This design was run with modified .lib files in place of the original ASAP7 PDK's. Gate delays, capacitances and power were changed (see the excerpt below), so these are not the results of the original ASAP7. The PDK's .lef, .gds and wire RC files are unchanged.

### src/rtl/datapath.sv
// -----------------------------------------------------------------------------
// datapath
// Serial-load matrix multiply engine: R = W x X, with matrices up to
// MAX_DIM x MAX_DIM of unsigned DATA_W-bit elements.
// W is streamed in one element per clock, then X, both row-major. After one
// compute edge, R is streamed out row-major on res, one element per clock.
// There is no handshake; the producer is cycle-aligned to the load sequence.
//
// Ports
//   res        out RES_W   serial result element (registered, 0 outside UNLOAD)
//   data_in    in  DATA_W  serial matrix element input
//   clk        in  1       clock, all state updates on posedge
//   clear_mem  in  1       synchronous active-high reset
//   row_w      in  DIM_W   rows of W
//   row_x      in  DIM_W   rows of X
//   col_w      in  DIM_W   cols of W (inner dimension)
//   col_x      in  DIM_W   cols of X
// -----------------------------------------------------------------------------
module datapath #(
  parameter int DATA_W = 4,
  parameter int DIM_W  = 2,
  parameter int RES_W  = 10
) (
  output logic [RES_W-1:0]  res,
  input  logic [DATA_W-1:0] data_in,
  input  logic              clk,
  input  logic              clear_mem,
  input  logic [DIM_W-1:0]  row_w,
  input  logic [DIM_W-1:0]  row_x,
  input  logic [DIM_W-1:0]  col_w,
  input  logic [DIM_W-1:0]  col_x
);

  localparam int MAX_DIM = (1 << DIM_W) - 1;

  typedef enum logic [2:0] {
    LOAD_W  = 3'd0,
    LOAD_X  = 3'd1,
    COMPUTE = 3'd2,
    UNLOAD  = 3'd3,
    DONE    = 3'd4
  } state_t;

  // One product term, zero-extended to the result width. The full-width sum
  // of up to MAX_DIM such terms cannot wrap for the configured widths.
  function automatic logic [RES_W-1:0] mac_term(input logic [DATA_W-1:0] a,
                                                input logic [DATA_W-1:0] b);
    logic [2*DATA_W-1:0] p;
    p = a * b;
    return RES_W'(p);
  endfunction

  // Row-major index walk over a rows x cols grid.
  // Returns {last, next_i, next_j}; wraps to (0,0) after the final element.
  function automatic logic [2*DIM_W:0] next_idx(input logic [DIM_W-1:0] i,
                                                input logic [DIM_W-1:0] j,
                                                input logic [DIM_W-1:0] rows,
                                                input logic [DIM_W-1:0] cols);
    if (j == cols - DIM_W'(1)) begin
      if (i == rows - DIM_W'(1)) begin
        return {1'b1, DIM_W'(0), DIM_W'(0)};
      end
      return {1'b0, i + DIM_W'(1), DIM_W'(0)};
    end
    return {1'b0, i, j + DIM_W'(1)};
  endfunction

  // State and storage
  state_t              state_q, state_d;
  logic [DIM_W-1:0]    i_q, i_d;
  logic [DIM_W-1:0]    j_q, j_d;
  logic                dim_vld_q, dim_vld_d;
  logic [DIM_W-1:0]    rw_q, rw_d, cw_q, cw_d, rx_q, rx_d, cx_q, cx_d;
  logic [DATA_W-1:0]   w_q [MAX_DIM][MAX_DIM];
  logic [DATA_W-1:0]   w_d [MAX_DIM][MAX_DIM];
  logic [DATA_W-1:0]   x_q [MAX_DIM][MAX_DIM];
  logic [DATA_W-1:0]   x_d [MAX_DIM][MAX_DIM];
  logic [RES_W-1:0]    r_q [MAX_DIM][MAX_DIM];
  logic [RES_W-1:0]    r_d [MAX_DIM][MAX_DIM];
  logic [RES_W-1:0]    res_q, res_d;

  // Working signals
  logic [DIM_W-1:0]    rw, cw, rx, cx;
  logic                nw_zero, nx_zero, nr_zero;
  state_t              eff_state;
  logic [2*DIM_W:0]    step;
  logic [RES_W-1:0]    acc;

  assign res = res_q;

  always_comb begin
    state_d   = state_q;
    i_d       = i_q;
    j_d       = j_q;
    dim_vld_d = 1'b1;
    rw_d      = rw_q;
    cw_d      = cw_q;
    rx_d      = rx_q;
    cx_d      = cx_q;
    w_d       = w_q;
    x_d       = x_q;
    r_d       = r_q;
    res_d     = '0;
    step      = '0;
    acc       = '0;

    // The first edge after reset uses the live dimension inputs and latches
    // them; every later edge of the sequence uses the latched copy.
    if (dim_vld_q) begin
      rw = rw_q;
      cw = cw_q;
      rx = rx_q;
      cx = cx_q;
    end else begin
      rw   = row_w;
      cw   = col_w;
      rx   = row_x;
      cx   = col_x;
      rw_d = row_w;
      cw_d = col_w;
      rx_d = row_x;
      cx_d = col_x;
    end

    nw_zero = (rw == '0) || (cw == '0);
    nx_zero = (rx == '0) || (cx == '0);
    nr_zero = (rw == '0) || (cx == '0);

    // Empty load phases are skipped without spending an edge: the edge is
    // handled by whichever phase comes next.
    eff_state = state_q;
    if (eff_state == LOAD_W && nw_zero) eff_state = LOAD_X;
    if (eff_state == LOAD_X && nx_zero) eff_state = COMPUTE;

    unique case (eff_state)
      LOAD_W: begin
        w_d[i_q][j_q] = data_in;
        step = next_idx(i_q, j_q, rw, cw);
        {i_d, j_d} = step[2*DIM_W-1:0];
        if (step[2*DIM_W]) state_d = LOAD_X;
        else               state_d = LOAD_W;
      end
      LOAD_X: begin
        x_d[i_q][j_q] = data_in;
        step = next_idx(i_q, j_q, rx, cx);
        {i_d, j_d} = step[2*DIM_W-1:0];
        state_d = step[2*DIM_W] ? COMPUTE : LOAD_X;
      end
      COMPUTE: begin
        // X rows at or beyond rx were never loaded and contribute 0 when the
        // inner dimensions disagree.
        for (int ii = 0; ii < MAX_DIM; ii++) begin
          for (int jj = 0; jj < MAX_DIM; jj++) begin
            acc = '0;
            for (int kk = 0; kk < MAX_DIM; kk++) begin
              if (DIM_W'(kk) < cw && DIM_W'(kk) < rx) begin
                acc = acc + mac_term(w_q[ii][kk], x_q[kk][jj]);
              end
            end
            r_d[ii][jj] = acc;
          end
        end
        i_d     = '0;
        j_d     = '0;
        state_d = nr_zero ? DONE : UNLOAD;
      end
      UNLOAD: begin
        res_d = r_q[i_q][j_q];
        step  = next_idx(i_q, j_q, rw, cx);
        {i_d, j_d} = step[2*DIM_W-1:0];
        state_d = step[2*DIM_W] ? DONE : UNLOAD;
      end
      default: begin
        state_d = DONE;
      end
    endcase
  end

  always_ff @(posedge clk) begin
    if (clear_mem) begin
      state_q   <= LOAD_W;
      i_q       <= '0;
      j_q       <= '0;
      dim_vld_q <= 1'b0;
      rw_q      <= '0;
      cw_q      <= '0;
      rx_q      <= '0;
      cx_q      <= '0;
      w_q       <= '{default: '0};
      x_q       <= '{default: '0};
      r_q       <= '{default: '0};
      res_q     <= '0;
    end else begin
      state_q   <= state_d;
      i_q       <= i_d;
      j_q       <= j_d;
      dim_vld_q <= dim_vld_d;
      rw_q      <= rw_d;
      cw_q      <= cw_d;
      rx_q      <= rx_d;
      cx_q      <= cx_d;
      w_q       <= w_d;
      x_q       <= x_d;
      r_q       <= r_d;
      res_q     <= res_d;
    end
  end

endmodule

### config.mk
export PLATFORM = asap7
export DESIGN_NAME = datapath
export DESIGN_NICKNAME = d
export VERILOG_FILES = /design/src/rtl/datapath.sv
export SDC_FILE = /design/constraint.sdc
export NUM_CORES = 2
export LEC_CHECK = 0
export BUFFER_PORTS_ARGS = -buffer_cell BUFx2_ASAP7_75t_R
export CAP_MARGIN = 15
export CORE_ASPECT_RATIO = 1.1
export CORE_UTILIZATION = 60
export CORNER = TC
export CTS_BUF_LIST = BUFx8_ASAP7_75t_R BUFx16f_ASAP7_75t_R
export DETAILED_ROUTE_END_ITERATION = 16
export PLACE_DENSITY = 0.84
export SLEW_MARGIN = 0
export SYNTH_ARGS = -nofsm -noshare
export SYNTH_HDL_FRONTEND = slang
export SYNTH_SLANG_ARGS = --single-unit
export TC_NLDM_LIB_FILES = /design/modified/asap7sc7p5t_AO_RVT_TT_nldm_211120.lib /design/modified/asap7sc7p5t_INVBUF_RVT_TT_nldm_220122.lib /design/modified/asap7sc7p5t_OA_RVT_TT_nldm_211120.lib /design/modified/asap7sc7p5t_SIMPLE_RVT_TT_nldm_211120.lib /design/modified/asap7sc7p5t_SEQ_RVT_TT_nldm_220123.lib
### constraint.sdc
# times in ps, capacitances in fF
create_clock -name clk -period 900 [get_ports clk]
set_input_delay 90 -clock clk [delete_from_list [all_inputs] [get_ports clk]]
set_output_delay 90 -clock clk [all_outputs]
set_load 0.5 [all_outputs]
### asap7_excerpts/config.mk
# Excerpt of asap7/config.mk
# The design's config.mk overrides what is set with ?=.
export DONT_USE_CELLS          = *x1p*_ASAP7* *xp*_ASAP7*
export DONT_USE_CELLS          += SDF* ICG*
export MIN_ROUTING_LAYER       ?= M2
export MIN_CLK_ROUTING_LAYER   ?= M4
export MAX_ROUTING_LAYER       ?= M7
### asap7_excerpts/tech.lef
# Excerpt of asap7/lef/asap7_tech_1x_201209.lef
LAYER M2
  TYPE ROUTING ;
  DIRECTION HORIZONTAL ;
  WIDTH 0.018 ;
  PITCH 0.045 0.036 ;
END M2
LAYER M3
  TYPE ROUTING ;
  DIRECTION VERTICAL ;
  PITCH 0.036 ;
  WIDTH 0.018 ;
END M3
LAYER M4
  TYPE ROUTING ;
  DIRECTION HORIZONTAL ;
  PITCH 0.048 ;
  WIDTH 0.024 ;
END M4
LAYER M5
  TYPE ROUTING ;
  DIRECTION VERTICAL ;
  PITCH 0.048 ;
  WIDTH 0.024 ;
END M5
LAYER M6
  TYPE ROUTING ;
  DIRECTION HORIZONTAL ;
  PITCH 0.064 ;
  WIDTH 0.032 ;
END M6
LAYER M7
  TYPE ROUTING ;
  DIRECTION VERTICAL ;
  PITCH 0.064 ;
  WIDTH 0.032 ;
  TYPE ROUTING ;
  DIRECTION VERTICAL ;
END M7
# Excerpt of asap7/lef/asap7sc7p5t_28_R_1x_220121a.lef
SITE asap7sc7p5t
  CLASS CORE ;
  SIZE 0.054 BY 0.270 ;
END asap7sc7p5t
### asap7_excerpts/setRC.tcl
# Excerpt of asap7/setRC.tcl
# kohm/um and fF/um, for estimates until the routed wires are extracted.
set_layer_rc -layer M2 -resistance 4.62311E-02 -capacitance 1.84542E-01
set_layer_rc -layer M3 -resistance 3.63251E-02 -capacitance 1.53955E-01
set_layer_rc -layer M4 -resistance 2.03083E-02 -capacitance 1.89434E-01
set_layer_rc -layer M5 -resistance 1.93005E-02 -capacitance 1.71593E-01
set_layer_rc -layer M6 -resistance 1.18619E-02 -capacitance 1.76146E-01
set_layer_rc -layer M7 -resistance 1.25311E-02 -capacitance 1.47030E-01
set_wire_rc -signal -resistance 3.23151E-02 -capacitance 1.73323E-01
set_wire_rc -clock -resistance 5.13971E-02 -capacitance 1.44549E-01
### asap7_excerpts/modified/cells.lib
/* modified .lib: these are not the original PDK's values */
/* Excerpt of the modified library that the flow read. It holds, for a selection of cell families,
   the type with the most instances after synthesis. It also covers part of the worst setup path
   after synthesis. Delay tables are given for some arcs of that path, cut to the rows and columns
   near its slews and loads. Of an arc's conditions, only those that set its delay on the path are
   kept. The other tables are samples, cut to their first index points. All files have the units and
   conditions of the first. Everything else is left out. */
/* /design/modified/asap7sc7p5t_AO_RVT_TT_nldm_211120.lib (modified) */
library (asap7sc7p5t_AO_RVT_TT_nldm_211120) {
  delay_model : table_lookup;
  capacitive_load_unit (1,ff);
  leakage_power_unit : "1pW";
  time_unit : "1ps";
  voltage_unit : "1V";
  nom_voltage : 0.7;
  lu_table_template (delay_template_7x7_x1) {
    variable_1 : input_net_transition;
    variable_2 : total_output_net_capacitance;
  }
  cell (AO21x1_ASAP7_75t_R) {
    area : 0.08748;
    leakage_power () {
      value : 90.9998;
    }
    pin (Y) {
      direction : output;
      function : "(A1 * A2) + (B)";
    }
    pin (A1) {
      direction : input;
      capacitance : 0.589387;
    }
    pin (A2) {
      direction : input;
      capacitance : 0.604221;
    }
    pin (B) {
      direction : input;
      capacitance : 0.604981;
    }
  }
  cell (AO221x1_ASAP7_75t_R) {
    area : 0.1458;
    pin (Y) {
      direction : output;
      function : "(A1 * A2) + (B1 * B2) + (C)";
      timing () {
        related_pin : "A1";
        timing_sense : positive_unate;
        timing_type : combinational;
        when : "(A2 * B1 * !B2 * !C)";
        cell_fall (delay_template_7x7_x1) {
          index_1 ("5, 10, 20");
          index_2 ("0.72, 1.44");
          values ( \
            "23.6205, 26.5442", \
            "24.6061, 27.5342", \
            "26.295, 29.236" \
          );
        }
      }
    }
    pin (A1) {
      direction : input;
      capacitance : 0.500225;
    }
    pin (A2) {
      direction : input;
      capacitance : 0.463862;
    }
    pin (B1) {
      direction : input;
      capacitance : 0.548906;
    }
    pin (B2) {
      direction : input;
      capacitance : 0.514051;
    }
    pin (C) {
      direction : input;
      capacitance : 0.510557;
    }
  }
}
/* /design/modified/asap7sc7p5t_INVBUF_RVT_TT_nldm_220122.lib (modified) */
library (asap7sc7p5t_INVBUF_RVT_TT_nldm_211120) {
  lu_table_template (delay_template_7x7_x1) {
    variable_1 : input_net_transition;
    variable_2 : total_output_net_capacitance;
  }
  cell (BUFx2_ASAP7_75t_R) {
    area : 0.0729;
    leakage_power () {
      value : 115.962;
    }
    pin (Y) {
      direction : output;
      function : "A";
    }
    pin (A) {
      direction : input;
      capacitance : 0.491537;
    }
  }
  cell (BUFx6f_ASAP7_75t_R) {
    area : 0.1458;
    pin (Y) {
      direction : output;
      function : "A";
      timing () {
        related_pin : "A";
        timing_sense : positive_unate;
        timing_type : combinational;
        cell_rise (delay_template_7x7_x1) {
          index_1 ("10, 20");
          index_2 ("2.88, 5.76, 11.52");
          values ( \
            "10.8371, 12.432, 15.2427", \
            "13.0188, 14.6073, 17.4062" \
          );
        }
      }
    }
    pin (A) {
      direction : input;
      capacitance : 1.10664;
    }
  }
  cell (INVx1_ASAP7_75t_R) {
    area : 0.04374;
    leakage_power () {
      value : 22.5099;
    }
    pin (Y) {
      direction : output;
      function : "!A";
      timing () {
        related_pin : "A";
        timing_sense : negative_unate;
        timing_type : combinational;
        cell_fall (delay_template_7x7_x1) {
          index_1 ("10, 20, 40");
          index_2 ("0.72, 1.44, 2.88");
          values ( \
            "5.24485, 6.90853, 10.089", \
            "6.87215, 9.09452, 12.5132", \
            "9.02292, 12.1194, 16.7166" \
          );
        }
      }
    }
    pin (A) {
      direction : input;
      capacitance : 0.595131;
    }
  }
}
/* /design/modified/asap7sc7p5t_OA_RVT_TT_nldm_211120.lib (modified) */
library (asap7sc7p5t_OA_RVT_TT_nldm_211120) {
  lu_table_template (delay_template_7x7_x1) {
    variable_1 : input_net_transition;
    variable_2 : total_output_net_capacitance;
  }
  cell (OA211x2_ASAP7_75t_R) {
    area : 0.11664;
    leakage_power () {
      value : 69.7162;
    }
    pin (Y) {
      direction : output;
      function : "(A1 * B * C) + (A2 * B * C)";
      timing () {
        related_pin : "B";
        timing_sense : positive_unate;
        timing_type : combinational;
        when : "(A1 * A2 * C)";
        cell_fall (delay_template_7x7_x1) {
          index_1 ("5, 10");
          index_2 ("1.44, 2.88");
          values ( \
            "33.6864, 37.5351", \
            "35.362, 39.243" \
          );
        }
      }
    }
    pin (A1) {
      direction : input;
      capacitance : 0.546663;
    }
    pin (A2) {
      direction : input;
      capacitance : 0.578937;
    }
    pin (B) {
      direction : input;
      capacitance : 0.441069;
    }
    pin (C) {
      direction : input;
      capacitance : 0.452988;
    }
  }
}
/* /design/modified/asap7sc7p5t_SIMPLE_RVT_TT_nldm_211120.lib (modified) */
library (asap7sc7p5t_SIMPLE_RVT_TT_nldm_211120) {
  lu_table_template (delay_template_7x7_x1) {
    variable_1 : input_net_transition;
    variable_2 : total_output_net_capacitance;
  }
  power_lut_template (power_template_7x7_x1) {
    variable_1 : input_transition_time;
    variable_2 : total_output_net_capacitance;
  }
  cell (AND2x2_ASAP7_75t_R) {
    area : 0.08748;
    leakage_power () {
      value : 70.3994;
    }
    pin (Y) {
      direction : output;
      function : "(A * B)";
      timing () {
        related_pin : "A";
        timing_sense : positive_unate;
        timing_type : combinational;
        cell_rise (delay_template_7x7_x1) {
          index_1 ("5, 10");
          index_2 ("1.44, 2.88, 5.76");
          values ( \
            "13.1465, 15.5707, 19.7825", \
            "13.9659, 16.3828, 20.6109" \
          );
        }
      }
    }
    pin (A) {
      direction : input;
      capacitance : 0.449493;
    }
    pin (B) {
      direction : input;
      capacitance : 0.489479;
    }
  }
  cell (FAx1_ASAP7_75t_R) {
    area : 0.20412;
    leakage_power () {
      value : 144.289;
    }
    pin (CON) {
      direction : output;
      function : "(!A * !B) + (!A * !CI) + (!B * !CI)";
      internal_power () {
        related_pin : "CI";
        when : "(!A * B)";
        rise_power (power_template_7x7_x1) {
          index_1 ("5, 10, 20");
          index_2 ("0.72, 1.44");
          values ( \
            "0.402359, 0.403921", \
            "0.399513, 0.400888", \
            "0.390828, 0.394999" \
          );
        }
      }
    }
    pin (SN) {
      direction : output;
      function : "(A * B * !CI) + (A * !B * CI) + (!A * B * CI) + (!A * !B * !CI)";
      timing () {
        related_pin : "B";
        timing_sense : positive_unate;
        timing_type : combinational;
        when : "(A * !CI)";
        cell_fall (delay_template_7x7_x1) {
          index_1 ("10, 20");
          index_2 ("0.72, 1.44, 2.88");
          values ( \
            "22.8543, 30.9194, 46.8481", \
            "24.3823, 32.4956, 48.4546" \
          );
        }
      }
    }
    pin (A) {
      direction : input;
      capacitance : 1.80869;
    }
    pin (B) {
      direction : input;
      capacitance : 1.97674;
    }
    pin (CI) {
      direction : input;
      capacitance : 1.47952;
    }
  }
  cell (NAND2x1_ASAP7_75t_R) {
    area : 0.08748;
    leakage_power () {
      value : 43.793;
    }
    pin (Y) {
      direction : output;
      function : "(!A) + (!B)";
      timing () {
        related_pin : "A";
        timing_sense : negative_unate;
        timing_type : combinational;
        cell_rise (delay_template_7x7_x1) {
          index_1 ("5, 10, 20");
          index_2 ("0.72, 1.44, 2.88");
          values ( \
            "7.47151, 9.60574, 13.7684", \
            "8.7066, 10.9109, 15.0597", \
            "11.3405, 13.5032, 17.7034" \
          );
        }
      }
    }
    pin (A) {
      direction : input;
      capacitance : 0.92087;
    }
    pin (B) {
      direction : input;
      capacitance : 0.921008;
    }
  }
  cell (NOR2x1_ASAP7_75t_R) {
    area : 0.08748;
    leakage_power () {
      value : 41.0314;
    }
    pin (Y) {
      direction : output;
      function : "(!A * !B)";
      timing () {
        related_pin : "A";
        timing_sense : negative_unate;
        timing_type : combinational;
        cell_fall (delay_template_7x7_x1) {
          index_1 ("5, 10, 20, 40");
          index_2 ("0.72, 1.44");
          values ( \
            "7.59776, 9.70957", \
            "9.01228, 11.1364", \
            "11.7485, 14.127", \
            "15.5739, 18.9113" \
          );
        }
      }
      internal_power () {
        related_pin : "B";
        rise_power (power_template_7x7_x1) {
          index_1 ("5, 10");
          index_2 ("0.72, 1.44, 2.88");
          values ( \
            "0.275978, 0.281387, 0.285273", \
            "0.267228, 0.275551, 0.27786" \
          );
        }
      }
    }
    pin (A) {
      direction : input;
      capacitance : 0.991346;
    }
    pin (B) {
      direction : input;
      capacitance : 1.00701;
    }
  }
  cell (OR3x1_ASAP7_75t_R) {
    area : 0.08748;
    leakage_power () {
      value : 59.2719;
    }
    pin (Y) {
      direction : output;
      function : "(A) + (B) + (C)";
      timing () {
        related_pin : "A";
        timing_sense : positive_unate;
        timing_type : combinational;
        cell_rise (delay_template_7x7_x1) {
          index_1 ("5, 10");
          index_2 ("0.72, 1.44");
          values ( \
            "7.58368, 9.32805", \
            "8.53883, 10.2799" \
          );
        }
      }
    }
    pin (A) {
      direction : input;
      capacitance : 0.473207;
    }
    pin (B) {
      direction : input;
      capacitance : 0.44245;
    }
    pin (C) {
      direction : input;
      capacitance : 0.442678;
    }
  }
  cell (XNOR2x1_ASAP7_75t_R) {
    area : 0.17496;
    pin (Y) {
      direction : output;
      function : "(A * B) + (!A * !B)";
      timing () {
        related_pin : "B";
        timing_sense : positive_unate;
        timing_type : combinational;
        when : "A";
        cell_rise (delay_template_7x7_x1) {
          index_1 ("5, 10");
          index_2 ("0.72, 1.44, 2.88");
          values ( \
            "14.137, 15.6552, 18.2227", \
            "14.973, 16.49, 19.0822" \
          );
        }
      }
    }
    pin (A) {
      direction : input;
      capacitance : 1.15487;
    }
    pin (B) {
      direction : input;
      capacitance : 1.15243;
    }
  }
  cell (XNOR2x2_ASAP7_75t_R) {
    area : 0.16038;
    leakage_power () {
      value : 125.365;
    }
    pin (Y) {
      direction : output;
      function : "(A * B) + (!A * !B)";
    }
    pin (A) {
      direction : input;
      capacitance : 0.739218;
    }
    pin (B) {
      direction : input;
      capacitance : 0.714664;
    }
  }
}
/* /design/modified/asap7sc7p5t_SEQ_RVT_TT_nldm_220123.lib (modified) */
library (asap7sc7p5t_SEQ_RVT_TT_nldm_220123) {
  lu_table_template (delay_template_7x7) {
    variable_1 : input_net_transition;
    variable_2 : total_output_net_capacitance;
  }
  power_lut_template (passive_power_template_7x1) {
    variable_1 : input_transition_time;
  }
  cell (DFFHQNx1_ASAP7_75t_R) {
    area : 0.2916;
    leakage_power () {
      value : 98.7869;
    }
    pin (QN) {
      direction : output;
      function : "IQN";
      timing () {
        related_pin : "CLK";
        timing_sense : non_unate;
        timing_type : rising_edge;
        cell_rise (delay_template_7x7) {
          index_1 ("5, 10");
          index_2 ("0.72, 1.44, 2.88");
          values ( \
            "28.6002, 31.5727, 36.4139", \
            "29.6529, 32.6287, 37.471" \
          );
        }
      }
    }
    pin (CLK) {
      direction : input;
      capacitance : 0.50322;
      internal_power () {
        when : "(!D * !QN)";
        fall_power (passive_power_template_7x1) {
          index_1 ("5, 10, 20");
          values ( \
            "0.677128, 0.673078, 0.666117" \
          );
        }
      }
    }
    pin (D) {
      direction : input;
      capacitance : 0.592351;
    }
    ff (IQN,IQNN) {
      clocked_on : "CLK";
      next_state : "!D";
    }
  }
}
# results with the modified .lib
; Word-level counts from Yosys, hierarchy flattened
; Index checks and enable logic that the tools add are counted.
[word_totals]
ff_bits = 188
latchBits = 0
ram_bits = 0
romBits = 0
out_inout_bits = 10
elab_cells = 228
mem_count = 0
[op_classes]
n_addsub = 24
n_mul = 27
div_mod_pow = 0
magnitude_cmp = 10
n_eq_ne = 11
shifts = 0
mux = 98
bitwise = 3
n_reduce_logical = 19
[ops]
columns = cell, n
row1 = $mux W10, 38
row2 = $mul A4 B4 Y8, 27
row3 = $add A10 B8 Y10, 18
row4 = $bwmux W36, 2
row5 = $mux W8, 9
row6 = $mux W5, 14
row7 = $bmux W30 S2, 1
row8 = $mux W30, 2
row9 = $demux W12 S2, 1
row10 = $bmux W10 S2, 1
row11 = $pmux W2 S4, 2
row12 = $mux W1, 15
row13 = $mux W12, 1
row14 = $mux W3, 4
row15 = $pmux W3 S4, 1
row16 = $mux W2, 5
row17 = $demux W4 S2, 1
row18 = $eq A2 B2 Y1, 4
row19 = $logic_not A2 Y1, 4
row20 = $lt A1 B2 Y1 const A, 4
row21 = $sub A2 B1 Y2 const B, 4
row22 = $logic_and A1 B1 Y1, 7
row23 = $eq A3 B1 Y1 const B, 2
row24 = $eq A3 B2 Y1 const B, 2
row25 = 13 further kinds, 23

; Longest topological paths before layout
[depth]
word_depth = 16
mapped_depth = 30

; Least setup slack after synthesis
; No wires, ideal clock.
[synth_timing]
path_kind = register to register
start = register x_q[30] (netlist name)
end = register r_q[18] (netlist name)
arrival_ps = 557.9
required_time_ps = 895.9
slack_ps = 338.0
path_stages_with_launch = 30
path_buffers = 3
period_less_slack_ps = 562.0
cell_sequence = DFFHQNx1 -> BUFx6f -> BUFx3 -> BUFx2 -> NOR2x1 -> XNOR2x2 -> XNOR2x2 -> FAx1 -> FAx1 -> FAx1 -> XNOR2x2 -> XNOR2x1 -> AND2x4 -> FAx1 -> XOR2x2 -> XNOR2x2 -> AND2x2 -> AO21x1 -> FAx1 -> INVx1 -> FAx1 -> INVx1 -> FAx1 -> INVx1 -> FAx1 -> INVx1 -> FAx1 -> INVx1 -> AO221x1 -> OA211x2
[synth_between]
elab_chain_len = 8
[synth_rtl]
columns = element, line
row1 = start: declaration, 76  ; logic [DATA_W-1:0] x_q [MAX_DIM][MAX_DIM];
row2 = start signal: assignment, 190  ; x_q <= '{default: '0};
row3 = start signal: assignment, 203  ; x_q <= x_d;
row4 = $mul A4 B4 Y8 *, 49  ; p = a * b;
row5 = $mux W8 *, 156  ; if (DIM_W'(kk) < cw && DIM_W'(kk) < rx) begin
row6 = $mux W10 *, 135  ; unique case (eff_state)
row7 = $add A10 B8 Y10, 157  ; acc = acc + mac_term(w_q[ii][kk], x_q[kk][jj]);
row8 = $mux W10 *, 156
row9 = $mux W10 *, 135
row10 = $add A10 B8 Y10, 157
row11 = $mux W10 *, 156
row12 = end signal: assignment, 204  ; r_q <= r_d;
row13 = end: declaration, 78  ; logic [RES_W-1:0] r_q [MAX_DIM][MAX_DIM];
; Every way passes the cells marked *; elsewhere a longest branch is shown, timed or not. The select of a mux whose other input is x is not followed.
; A chain may end at the register's enable or synchronous reset.

; Worst setup path after layout
[layout_timing]
start = register dim_vld_q
end = register r_q[78] (netlist name)
[layout_between]
elab_chain_len = 10
[layout_rtl]
columns = element, line
row1 = start: declaration, 72  ; logic dim_vld_q, dim_vld_d;
row2 = start signal: assignment, 197  ; dim_vld_q <= dim_vld_d;
row3 = $mux W2 (on tied branches), --
row4 = $lt A1 B2 Y1, 156
row5 = $logic_and A1 B1 Y1, 156
row6 = $mux W8, 156
row7 = $mux W10, 135
row8 = $add A10 B8 Y10, 157
row9 = $mux W10, 156
row10 = $mux W10, 135
row11 = $add A10 B8 Y10, 157
row12 = $mux W10, 156
; Parallel ways exist; a longest one is shown, timed or not. The select of a mux whose other input is x is not followed.

; The excerpt's cells in the synthesized netlist
[synth_cells_by_type]
columns = lib_cell, n, area_um2
row1 = INVx1, 443, 19.377
row2 = NOR2x1, 397, 34.730
row3 = BUFx2, 314, 22.891
row4 = FAx1, 281, 57.358
row5 = NAND2x1, 241, 21.083
row6 = XNOR2x2, 207, 33.199
row7 = DFFHQNx1, 188, 54.821
row8 = OA211x2, 157, 18.312
row9 = AND2x2, 156, 13.647
row10 = OR3x1, 135, 11.810
row11 = AO21x1, 122, 10.673
row12 = XNOR2x1, 16, 2.799
row13 = AO221x1, 15, 2.187
row14 = BUFx6f, 7, 1.021
row15 = other types (32), 712, 84.025
row16 = all cells, 3391, 387.930

; Cell delays on the worst setup path before layout
; No wires, ideal clock.
[synth_launch]
path_kind = register to register
launch_clk_at_ps = 0.0
[synth_arcs]
columns = lib_cell, pins, edges, input_slew_ps, fanout, output_load_fF, cell_delay_ps
row1 = DFFHQNx1, CLK -> QN, rise -> rise, 0.0, 1, 1.11, 29.1
row2 = BUFx6f, A -> Y, rise -> rise, 13.2, 8, 5.84, 13.2
row3 = BUFx3, A -> Y, rise -> rise, 8.5, 10, 6.91, 16.4
row4 = BUFx2, A -> Y, rise -> rise, 16.0, 10, 5.36, 19.4
row5 = NOR2x1, A -> Y, rise -> fall, 18.0, 1, 0.64, 10.9
row6 = XNOR2x2, B -> Y, fall -> rise, 10.4, 1, 0.71, 20.6
row7 = XNOR2x2, B -> Y, rise -> fall, 6.9, 1, 1.98, 26.3
row8 = FAx1, B -> SN, fall -> fall, 10.1, 1, 1.98, 36.9
row9 = FAx1, B -> CON, fall -> rise, 27.9, 3, 2.56, 25.0
row10 = FAx1, CI -> CON, rise -> fall, 38.0, 2, 1.33, 16.7
row11 = XNOR2x2, A -> Y, fall -> rise, 20.4, 1, 1.14, 23.5
row12 = XNOR2x1, B -> Y, rise -> rise, 8.4, 1, 0.92, 15.1
row13 = [6 not listed], --, --, --, --, --, --
row14 = FAx1, CI -> SN, fall -> rise, 15.2, 1, 0.60, 20.7
row15 = INVx1, A -> Y, rise -> fall, 19.3, 1, 1.98, 10.2
row16 = FAx1, B -> CON, fall -> rise, 11.9, 1, 0.60, 12.7
row17 = INVx1, A -> Y, rise -> fall, 19.1, 1, 1.48, 9.0
row18 = FAx1, CI -> CON, fall -> rise, 9.9, 1, 0.60, 11.2
row19 = INVx1, A -> Y, rise -> fall, 20.3, 1, 1.48, 9.2
row20 = FAx1, CI -> CON, fall -> rise, 10.1, 1, 0.60, 11.3
row21 = INVx1, A -> Y, rise -> fall, 19.6, 1, 1.48, 9.1
row22 = FAx1, CI -> SN, fall -> rise, 9.9, 1, 0.60, 19.9
row23 = INVx1, A -> Y, rise -> fall, 19.3, 1, 0.50, 6.1
row24 = AO221x1, A1 -> Y, fall -> fall, 6.1, 1, 0.43, 22.7
row25 = OA211x2, B -> Y, fall -> fall, 8.5, 1, 0.59, 32.6
[synth_path_end]
arrival_ps = 557.9
required_time_ps = 895.9
slack_ps = 338.0

# results with the modified .lib
==> results summary <==
The sequential cells in the finished layout cover a total of approximately 55 um2. The first-iteration detailed-routing DRC count is slightly below 800. The congestion estimate from routability-driven global placement came to about 0.63.

The worst hold path terminates at r_q[44]. The setup fix buffers added after clock tree synthesis came out at 0. The M2 routed wirelength after detailed routing came out at around 2600 um. The smallest setup slack after layout came out at ~230 ps. For this run, the number of Yosys warnings is 1.

The maximum number of buffers from clock root to sink came out at 2. Along the worst path, the maximum fanout reaches 32. Detailed placement ended at an HPWL of 7000 um. The net count after synthesis is 3686.

The horizontal extent of the die is 26.2 um. The total I/O pin count came out at 24. The number of distinct standard cells referenced by the synthesized netlist is 46. Entering global routing, the biggest net connects 140 pins. Setup violations remaining at the end of the flow were counted as 0. Buffers inserted to repair hold after CTS numbered 0. The part of the cycle the worst path needs came out at between 70% and 80%.

The global routing usage summed across all routing layers is 14.7%. The most frequent cell on the critical path is FAx1. Between clock sinks in the finished design, the worst skew comes to between 9 and 10 ps. Summing internal, switching and leakage power gives 0.847 mW. The height of the die came out at roughly 29 um. The number of gates resized after CTS was 0.

The tree is rooted in a BUFx8. The TritonCTS clock tree is done. The aggregate global routing overflow came out at 0. The number of buffers added by the clock tree synthesis step is 17.

Power spread over the standard cell area amounts to ~2200 nW/um2. The portion of total power attributed to combinational logic is a little under a quarter. The number of global-route vias before repair came to 24433. Of the post-synthesis cell area, the dominant cell type holds between 10% and 20%. Summing over every cut layer, the via total after detailed routing is 27483. The clock net sink count is approximately 190. The hold path startpoint is r_q[44].

Of all cell types, the one taking the most synthesized area is FAx1. Of the total power, the share spent switching nets is 32.2%. The slowest stage of the critical path belongs to the cell DFFHQNx1. The switching power total came out at 0.273 mW.

The final layout contains 3394 nets. The category of the worst setup path launch point is a flip-flop. The clock tree synthesis step divided the H-tree into 4 levels. For the final routed database, the setup TNS stands at 0 ps. The final non-filler cell total is 3308. The number of buffer cells added on primary ports came out at 23. Including well taps, the total number of placed cells is 3276. The clock group share of total power is 34.1%.

The upper clock frequency limit came out at 1500 MHz. The worst-case reg-to-reg path depth came out at 26. The area growth from synthesis to layout came out at -2.40%. The wire length of the first global-routing pass is 13800 um. The worst setup path is captured at a flip-flop. The clock latency of the later-clocked register in the worst-skew pair is roughly 58 ps. The routed design uses 4800 um of M3 wire. The clock input transition at the sequential cells of the worst setup and hold paths came out at 13 ps. Before CTS, the worst setup slack after placement is 253 ps. The clock period could shrink to between 600 and 700 ps.

The max-slew headroom at the worst pin came out at 32.3%. The number of maximum-capacitance violations is 0. The average routed wire per standard cell is roughly 2.8 um. The post-synthesis instance area came out at 388 um2. Counting every instance in the synthesized netlist gives 3391. The sequential fraction of the synthesis area is 14.1%. In the post-synthesis netlist, the biggest area contributors are FAx1 15%, DFFHQNx1 14%, NOR2x1 9.0%, XNOR2x2 8.6%, BUFx2 5.9%. The commonest cells after synthesis are 443 x INVx1, 397 x NOR2x1, 314 x BUFx2. The largest single stage delay on the critical path is 79 ps. The number of cells traversed by the worst hold path came out at 1. The path class of the tightest hold or removal check is flip-flop to flip-flop. The leakage power summed over all cells came out at 213 nW.

The startpoint identified for the worst register-to-register timing path is dim_vld_q. The sequential group share of total power is 43.3%. The flow ran to the end, and the final reports show no timing, DRC or antenna violations. The register bit total from synthesis is 188.

The routed length on M4 is 1510 um. The minimum setup slack among reg-to-reg paths is 234 ps. For this configuration, the core starts out at a cell density of about three fifths.

The endpoint identified for the worst register-to-register timing path is r_q[78]. The diode insertion count for antenna repair is 0. The worst voltage drop across the vdd grid is about 1.6 mV. The number of fill cells came out at 3275. The number of DRC violations after detailed routing is 0.

The placement row count is 98. In this run the remaining antenna-violating nets after routing total 0. The final core utilization came out at between 50 and 60%.

The number of failing hold endpoints at the final stage was 0. Yosys instantiated no cell more often than INVx1. Setup repair after global routing left no endpoint under its margin. The cell-internal power is roughly 0.57 mW. In this run the standard cell core region covers 640 um2. The final-report max-slew violation count is 0.

The mean post-synth cell area came out at between 0.1 and 0.15 um2. The floorplan step defined a die boundary enclosing 752 um2. Summed over all layers, the routed wires come to 9200 um. The combined area of the multi-input logic cells is around 290 um2.

Before antenna repair, the detailed router went through 4 iterations. The data required time at the worst endpoint came out at 946 ps. The slew at the pin with the worst max-slew slack is 217 ps.

In the synthesized netlist the dominant register cell turns out to be DFFHQNx1. The mean number of vias per cell is 8.31. The share of post-route cells with drive strength above 1 is between 30% and 40%. The worst setup path is of the flip-flop to flip-flop kind.

The data arrival time of the critical path came out at 711 ps. Of all flip-flops after synthesis, the portion carrying an async set or reset was 0%.
-- per-layer routing --
metal  track usage [%]  part of all wire (%)  vias to the layer above
M7                   0                     0                        -
M6                   0                 0.098                        0
M5                3.35                   2.9                       16
M4                4.92                    16                      203
M3                31.7                    52                     2251
M2                31.3                    28                    15457
M1                   -                     -                     9556
-- stage by stage --
step | area [um2] | hold slack, ps
2_1_floorplan | 388 | 35.8
3_3_place_gp | 370 | 37.1
3_5_place_dp | 370 | 36.9
4_1_cts | 379 | 37.5
5_1_grt | 379 | 39.2
6_report | 379 | 37.4
-- how the worst max path moves through the flow --
stage	start	end	slack (ps)	cells past startpoint
3_5_place_dp	w_q[10]	r_q[28]	253	24
5_1_grt	w_q[22]	r_q[38]	217	24
3_3_place_gp	w_q[10]	r_q[28]	265	24
4_1_cts	w_q[10]	r_q[28]	247	24
6_report	dim_vld_q	r_q[78]	234	26
2_1_floorplan	x_q[30]	r_q[18]	338	29
-- placed cells by master (no fill, tap or decap), drive strengths merged, types with 7 or more instances in the layout --
cell type / netlist / routed
INV: 444 / 453
NOR2: 397 / 397
FA: 281 / 281
NAND2: 243 / 243
XNOR2: 223 / 223
DFFHQN: 188 / 188
AND2: 158 / 158
OA211: 157 / 157
OR3: 135 / 135
OR2: 132 / 132
AO21: 122 / 122
OA21: 106 / 106
XOR2: 90 / 90
AND3: 76 / 76
BUF: 345 / 51
MAJ: 46 / 46
OAI21: 39 / 39
OR4: 30 / 30
AOI211: 22 / 22
AO32: 21 / 21
AND5: 20 / 20
OA31: 16 / 16
AO221: 15 / 15
AND4: 13 / 13
AO22: 11 / 11
OR5: 10 / 10
OA222: 10 / 10
OA22: 9 / 9
AOI21: 7 / 7
OAI22: 7 / 7
-- state kept, by name, indices dropped and copies added (netlist names), 3 cells and up --
| register | count |
|---|---|
| x_q | 36 |
| r_q | 90 |
| res | 10 |
| w_q | 36 |
| state_q | 3 |
-- logic make-up after synthesis --
logic type | after synthesis | share of synthesized area (%)
compound gates | 549 | 16.5
fa+ha+maj | 327 | 16.3
xor+xnor | 313 | 13.0
buf+inv | 789 | 11.7
simple gates | 1225 | 28.3
flops | 188 | 14.1
-- power by group through the flow --
stage,Sequential (mW),Clock [mW],Combinational [mW]
final,0.366,0.289,0.192
after global routing,0.367,0.297,0.196
after CTS,0.366,0.289,0.188
after detailed placement,0.373,0,0.188
after global placement,0.373,0,0.187
after floorplan,0.347,0,0.200
-- final cells by class --
class / count / share of cell area, %
Inverter: 444 / 5.14
Timing Repair Buffer: 34 / 0.712
Clock inverter: 15 / 0.816
Clock buffer: 17 / 1.40
Sequential cell: 188 / 14.5
Tap cell: 196 / 1.51
Multi-Input combinational cell: 2414 / 75.9
-- worst max-delay path: cells and delay by family, from the launching register on --
kind | cells | cell delay (ps)
flops | 1 | 79
fa+ha+maj | 10 | 200
simple gates | 5 | 154
compound gates | 3 | 91
buf+inv | 8 | 103
Note: power is estimated with default switching activity, not from simulation.
